<file path="config.mk">
export PLATFORM = ihp-sg13g2
export DESIGN_NAME = decode_dispatch_ctrl
export DESIGN_NICKNAME = d
export VERILOG_FILES = /design/src/rtl/decode_dispatch_ctrl.sv
export SDC_FILE = /design/constraint.sdc
export NUM_CORES = 1
export LEC_CHECK = 0
export BUFFER_PORTS_ARGS = -buffer_cell sg13g2_buf_2
export CAP_MARGIN = 15
export CORE_ASPECT_RATIO = 1.4
export CORE_MARGIN = 18
export CORE_UTILIZATION = 45
export CTS_CLUSTER_DIAMETER = 50
export CTS_CLUSTER_SIZE = 5
export DETAILED_ROUTE_END_ITERATION = 6
export MAX_ROUTING_LAYER = Metal4
export PLACE_DENSITY = 0.67
export SLEW_MARGIN = 10
export SYNTH_ARGS = -nofsm -noshare
export SYNTH_HDL_FRONTEND = slang
export SYNTH_SLANG_ARGS = --single-unit
</file>
<file path="constraint.sdc">
create_clock -name clk -period 1.8 [get_ports clk]
set_clock_uncertainty 0.1 [all_clocks]
set_input_delay 0.27 -clock clk [delete_from_list [all_inputs] [get_ports clk]]
set_output_delay 0.27 -clock clk [all_outputs]
set_load 0.01 [all_outputs]
</file>
<file path="src/rtl/decode_dispatch_ctrl.sv">
// decode_dispatch_ctrl
// In-order issue FIFO between the decode stage and the ALU/MUL/MEM/BRU pipes.
// The FIFO head is offered to the single pipe named by its one-hot pipe flags.
// A snoop hit or a branch correction empties the FIFO.
// Stall cycles (head waiting on a not-ready pipe) are counted with saturation.
// Optional macro DECODE_DISPATCH_BYPASS_EN: while the FIFO is empty, the incoming
// instruction drives the head combinationally (0-cycle latency). It is written
// into the FIFO only if its target pipe does not take it in the same cycle.
module decode_dispatch_ctrl #(
   parameter int DEPTH = 2
) (
   input  logic        clk,
   input  logic        resetn,
   input  logic        snoop_hit,
   input  logic        bco_valid,
   input  logic        i_valid,
   output logic        i_ready,
   input  logic [31:0] i_pc,
   input  logic [3:0]  i_rob,
   input  logic [25:0] i_imm,
   input  logic [7:0]  i_fid,
   input  logic        i_branch,
   input  logic        i_load,
   input  logic        i_store,
   input  logic [19:0] i_cmd,
   input  logic [3:0]  i_pipe,
   output logic        o_alu_valid,
   output logic        o_mul_valid,
   output logic        o_mem_valid,
   output logic        o_bru_valid,
   input  logic        o_alu_ready,
   input  logic        o_mul_ready,
   input  logic        o_mem_ready,
   input  logic        o_bru_ready,
   output logic [31:0] o_pc,
   output logic [3:0]  o_rob,
   output logic [25:0] o_imm,
   output logic [7:0]  o_fid,
   output logic        o_branch,
   output logic        o_load,
   output logic        o_store,
   output logic [19:0] o_cmd,
   output logic        o_err,
   output logic [15:0] o_stall_cnt
);

   localparam int AW = $clog2(DEPTH);
   localparam logic [AW:0] FULL = (AW+1)'(DEPTH);

   typedef struct packed {
      logic [31:0] pc;
      logic [3:0]  rob;
      logic [25:0] imm;
      logic [7:0]  fid;
      logic        branch;
      logic        load;
      logic        store;
      logic [19:0] cmd;
      logic [3:0]  pipe;
   } entry_t;

   entry_t        mem_q [DEPTH];
   logic [AW-1:0] wr_ptr_q, wr_ptr_d;
   logic [AW-1:0] rd_ptr_q, rd_ptr_d;
   logic [AW:0]   count_q, count_d;
   logic          err_q, err_d;
   logic [15:0]   stall_q, stall_d;

   entry_t     in_entry;
   entry_t     head;
   logic       head_valid;
   logic       bypass_path;
   logic       flush;
   logic       accept;
   logic       multi_hot;
   logic [3:0] pipe_ready;
   logic [3:0] valid_vec;
   logic       fire;
   logic       nop_take;
   logic       take;
   logic       enq_fifo;
   logic       deq_fifo;
   logic       stalled;

   assign flush     = snoop_hit | bco_valid;
   assign i_ready   = (count_q != FULL);
   assign accept    = i_valid & i_ready & ~flush;
   assign multi_hot = (i_pipe & (i_pipe - 4'd1)) != 4'd0;

   // Pack the incoming payload; a multi-hot target keeps only its lowest bit (alu > mul > mem > bru).
   always_comb begin
      in_entry.pc     = i_pc;
      in_entry.rob    = i_rob;
      in_entry.imm    = i_imm;
      in_entry.fid    = i_fid;
      in_entry.branch = i_branch;
      in_entry.load   = i_load;
      in_entry.store  = i_store;
      in_entry.cmd    = i_cmd;
      in_entry.pipe   = i_pipe & (~i_pipe + 4'd1);
   end

`ifdef DECODE_DISPATCH_BYPASS_EN
   // With an empty FIFO the input itself is the head; otherwise the oldest stored entry.
   always_comb begin
      bypass_path = (count_q == '0);
      head_valid  = bypass_path ? i_valid : 1'b1;
      head        = bypass_path ? in_entry : mem_q[rd_ptr_q];
   end
`else
   // The head always comes from FIFO storage, so there is no input-to-output path.
   always_comb begin
      bypass_path = 1'b0;
      head_valid  = (count_q != '0);
      head        = mem_q[rd_ptr_q];
   end
`endif

   generate
      for (genvar gi = 0; gi < 4; gi++) begin : g_pipe
         assign valid_vec[gi] = head_valid & head.pipe[gi] & ~flush;
      end
   endgenerate

   assign {o_bru_valid, o_mem_valid, o_mul_valid, o_alu_valid} = valid_vec;
   assign pipe_ready = {o_bru_ready, o_mem_ready, o_mul_ready, o_alu_ready};

   // A NOP head (no pipe flag) is consumed immediately without being offered.
   assign fire     = |(valid_vec & pipe_ready);
   assign nop_take = head_valid & (head.pipe == 4'd0) & ~flush;
   assign take     = fire | nop_take;
   assign deq_fifo = take & ~bypass_path;
   assign enq_fifo = accept & ~(bypass_path & take);
   assign stalled  = head_valid & ~flush & (head.pipe != 4'd0) & ~fire;

   // Next-state for pointers, occupancy, sticky error and the stall counter.
   always_comb begin
      wr_ptr_d = wr_ptr_q;
      rd_ptr_d = rd_ptr_q;
      count_d  = count_q;
      if (flush) begin
         wr_ptr_d = '0;
         rd_ptr_d = '0;
         count_d  = '0;
      end else begin
         if (enq_fifo) wr_ptr_d = wr_ptr_q + AW'(1);
         if (deq_fifo) rd_ptr_d = rd_ptr_q + AW'(1);
         count_d = count_q + (AW+1)'(enq_fifo) - (AW+1)'(deq_fifo);
      end
      err_d   = err_q | (accept & multi_hot);
      stall_d = (stalled && (stall_q != 16'hFFFF)) ? stall_q + 16'd1 : stall_q;
   end

   // Control state registers; reset overrides flush and enqueue.
   always_ff @(posedge clk) begin
      if (!resetn) begin
         wr_ptr_q <= '0;
         rd_ptr_q <= '0;
         count_q  <= '0;
         err_q    <= 1'b0;
         stall_q  <= 16'd0;
      end else begin
         wr_ptr_q <= wr_ptr_d;
         rd_ptr_q <= rd_ptr_d;
         count_q  <= count_d;
         err_q    <= err_d;
         stall_q  <= stall_d;
      end
   end

   // Payload storage is written on enqueue only and is never reset.
   always_ff @(posedge clk) begin
      if (resetn && enq_fifo) mem_q[wr_ptr_q] <= in_entry;
   end

   assign o_pc        = head.pc;
   assign o_rob       = head.rob;
   assign o_imm       = head.imm;
   assign o_fid       = head.fid;
   assign o_branch    = head.branch;
   assign o_load      = head.load;
   assign o_store     = head.store;
   assign o_cmd       = head.cmd;
   assign o_err       = err_q;
   assign o_stall_cnt = stall_q;

endmodule

</file>
==> impl_metrics.yaml <==
run_status:
  status: "completed"
power:
  powerDensity_mw_per_mm2: 627
  peakVddDrop_uv: 6740
  power_w: 0.0149
  leakagePower_nw: 1100
placement:
  hpwlAfterDp_mm: 24.9
  post-place-cells: 1136
  gp_congestion: 0.679
  postPlaceCellArea_mm2: 0.0213
  port_buffers: 220
global_route:
  grt_usage: 0.108
  antenna_found_initial: 0
  grt_start_max_net_pins: 9
  grt_pass1_vias: 6866
  overflow: 0
  grt_pass1_wl_mm: 48.5
route:
  metal3_length_mm: 14.3
  highest_layer: "Metal4"
  via_per_inst: 5.10
  final_antenna_net_count: 0
  via_count: 6100
  metal2Wirelength_mm: 17.3
  drt_iter0_markers: 182
  dr.pass1.iters: 4
  route.metal4.wl_um: 76
  wl_mm: 31.7
  drcViolationCount: 0
  routedWlPerCell_um: 26.5
floorplan:
  die-height_um: 269
  initial_utilization: 0.455
  fp-row-count: 61
  die_w_um: 202
  core_mm2: 0.0383
  io_pins: 221
  die_area_mm2: 0.0544
  tap-cell-count: 0
synthesis:
  syn_area_mm2: 0.0174
  synth_common_cells: "mux2_1 (289), dfrbpq_1 (216), buf_1 (31)"
  synth_area_leader_cell: "dfrbpq_1"
  seq_area_frac_synth: 0.607
  yosysMostFrequentCell: "mux2_1"
  synth_ff_type: "dfrbpq_1"
  syn_inst: 678
  synth_top_area_share: 0.607
  ys_warn_count: 1
  avgSynthCellArea_um2: 25.7
  yosysUniqueCellTypes: 33
  ys_seq_elements: 216
  synth_area_leaders: "dfrbpq_1 (61%), mux2_1 (30%), buf_1 (1.3%)"
clock_network:
  cts_sinks: 216
  cts-hold-fix-buffers: 0
  cts_setup_buffers: 0
  cts_htree_levels: 3
  clock_path_buffers: 3
  clk_pin_slew_ns: 0.02
  clock_latency_ns: 0.31
  cts-root-buf: "buf_8"
  numCtsBuffers: 53
  cts_tree: "built"
sta:
  hold_viol: 0
  timing.slew.headroom: 0.893
  finalSetupViolations: 0
  max_freq_ghz: 0.598
  fanout_violations: 0
  worst_pin_slew_ns: 0.267
  fin_crit_sh: 0.929
  timing.setup.tns_ns: 0
  fin_hold_ws_ns: 0.0333
  slew_violations: 0
  min_period_ns: 1.67
  rsz0062_at_grt: "false"
finish:
  regArea_mm2: 0.0106
  drive_above_1_share: 0.260
  nets: 1297
  multi_input_area_mm2: 0.00640
  design_area_mm2: 0.0237
  syn2layout_area_growth_pct: 36.1
  n_antenna_cell: 0
  fillCellCount: 1857
  instances_no_fill: 1196
critical_path:
  cp.arrival_ns: 1.30
  cp_data_required_time_ns: 1.43
  critPathCaptureType: "output port"
  ff2ff_setup_slack_ns: 0.19
  cp-start-kind: "flop"
  crit_type: "reg -> out"
  crit_fanout: 8
job:
  cap_violations: 0
worst_hold_path:
  hp-class: "in -> reg"
-- sequential cells by signal, summed over array words and instances, names as in the netlist, named ones only --
| signal | flops |
|---|---|
| rd_ptr_q | 1 |
| mem_q | 194 |
| o_stall_cnt | 16 |
| count_q | 2 |
| o_err | 1 |
| wr_ptr_q | 1 |
-- cells by family after synthesis --
logic type,share of synthesized area
xor+xnor,0.00750
flops,0.607
compound gates,0.0144
buf+inv,0.0251
simple gates,0.0447
other cells,0.000416
mux,0.301
-- repair_timing --
action / CTS / global route
setup endpoints to repair: 62 / 13
hold endpoints to repair: 0 / 0
gates resized for setup: 15 / 2
-- per-stage QoR --
| step | worst slack (ns) | utilization |
|---|---|---|
| after floorplan | 0.290 | - |
| after global placement | 0.0854 | 0.555 |
| after detailed placement | 0.0430 | 0.555 |
| after CTS | 0.0547 | 0.619 |
| after global routing | 0.0113 | 0.619 |
| final | 0.128 | 0.619 |
-- final timing paths --
check                                                  from  cells past startpoint                            to
worst max-delay path                                   flop                      5                      o_pc[11]
worst min-delay path                                 resetn                      3              o_err$_SDFF_PN0_
worst max register to register                         flop                      8  o_stall_cnt[14]$_SDFFE_PN0P_
worst min register to register  o_stall_cnt[7]$_SDFFE_PN0P_                      2   o_stall_cnt[7]$_SDFFE_PN0P_
-- cell type report --
class,count,area share
Sequential cell,216,0.446
Clock buffer,57,0.101
Inverter,12,0.00275
Multi-Input combinational cell,407,0.270
Timing Repair Buffer,285,0.114
Tie cell,216,0.0661
Clock inverter,3,0.000765
-- cells in the final DEF (no fill, tap or decap), types with 4 or more instances in the layout --
master / n
inv_1: 14
xnor2_1: 7
nor2_1: 17
nand3_1: 8
mux2_1: 289
dfrbpq_1: 215
buf_4: 11
a21o_1: 4
nor2b_1: 4
nand2b_1: 7
a21oi_1: 8
nor3_1: 8
nand2_1: 14
buf_2: 230
and2_1: 5
buf_1: 36
buf_16: 48
nand4_1: 6
tiehi: 216
buf_8: 17
o21ai_1: 10
-- critical path, cell delays in order (launching register included) --
cell	delay [ns]
dfrbpq_2	0.23
buf_4	0.16
buf_2	0.16
buf_4	0.16
mux2_1	0.18
buf_2	0.10
-- power by group --
group,internal [W],switching (W)
clock network,0.00421,0.00168
registers,0.00736,0.000224
logic,0.000836,0.000550
total,0.0124,0.00245
-- layer usage --
layer / up-vias / track usage
Metal1: 3410 / -
Metal2: 2659 / 0.193
Metal3: 31 / 0.125
Metal4: 0 / 0
Metal5: - / -
No activity file was read; power rests on OpenSTA's default activity.
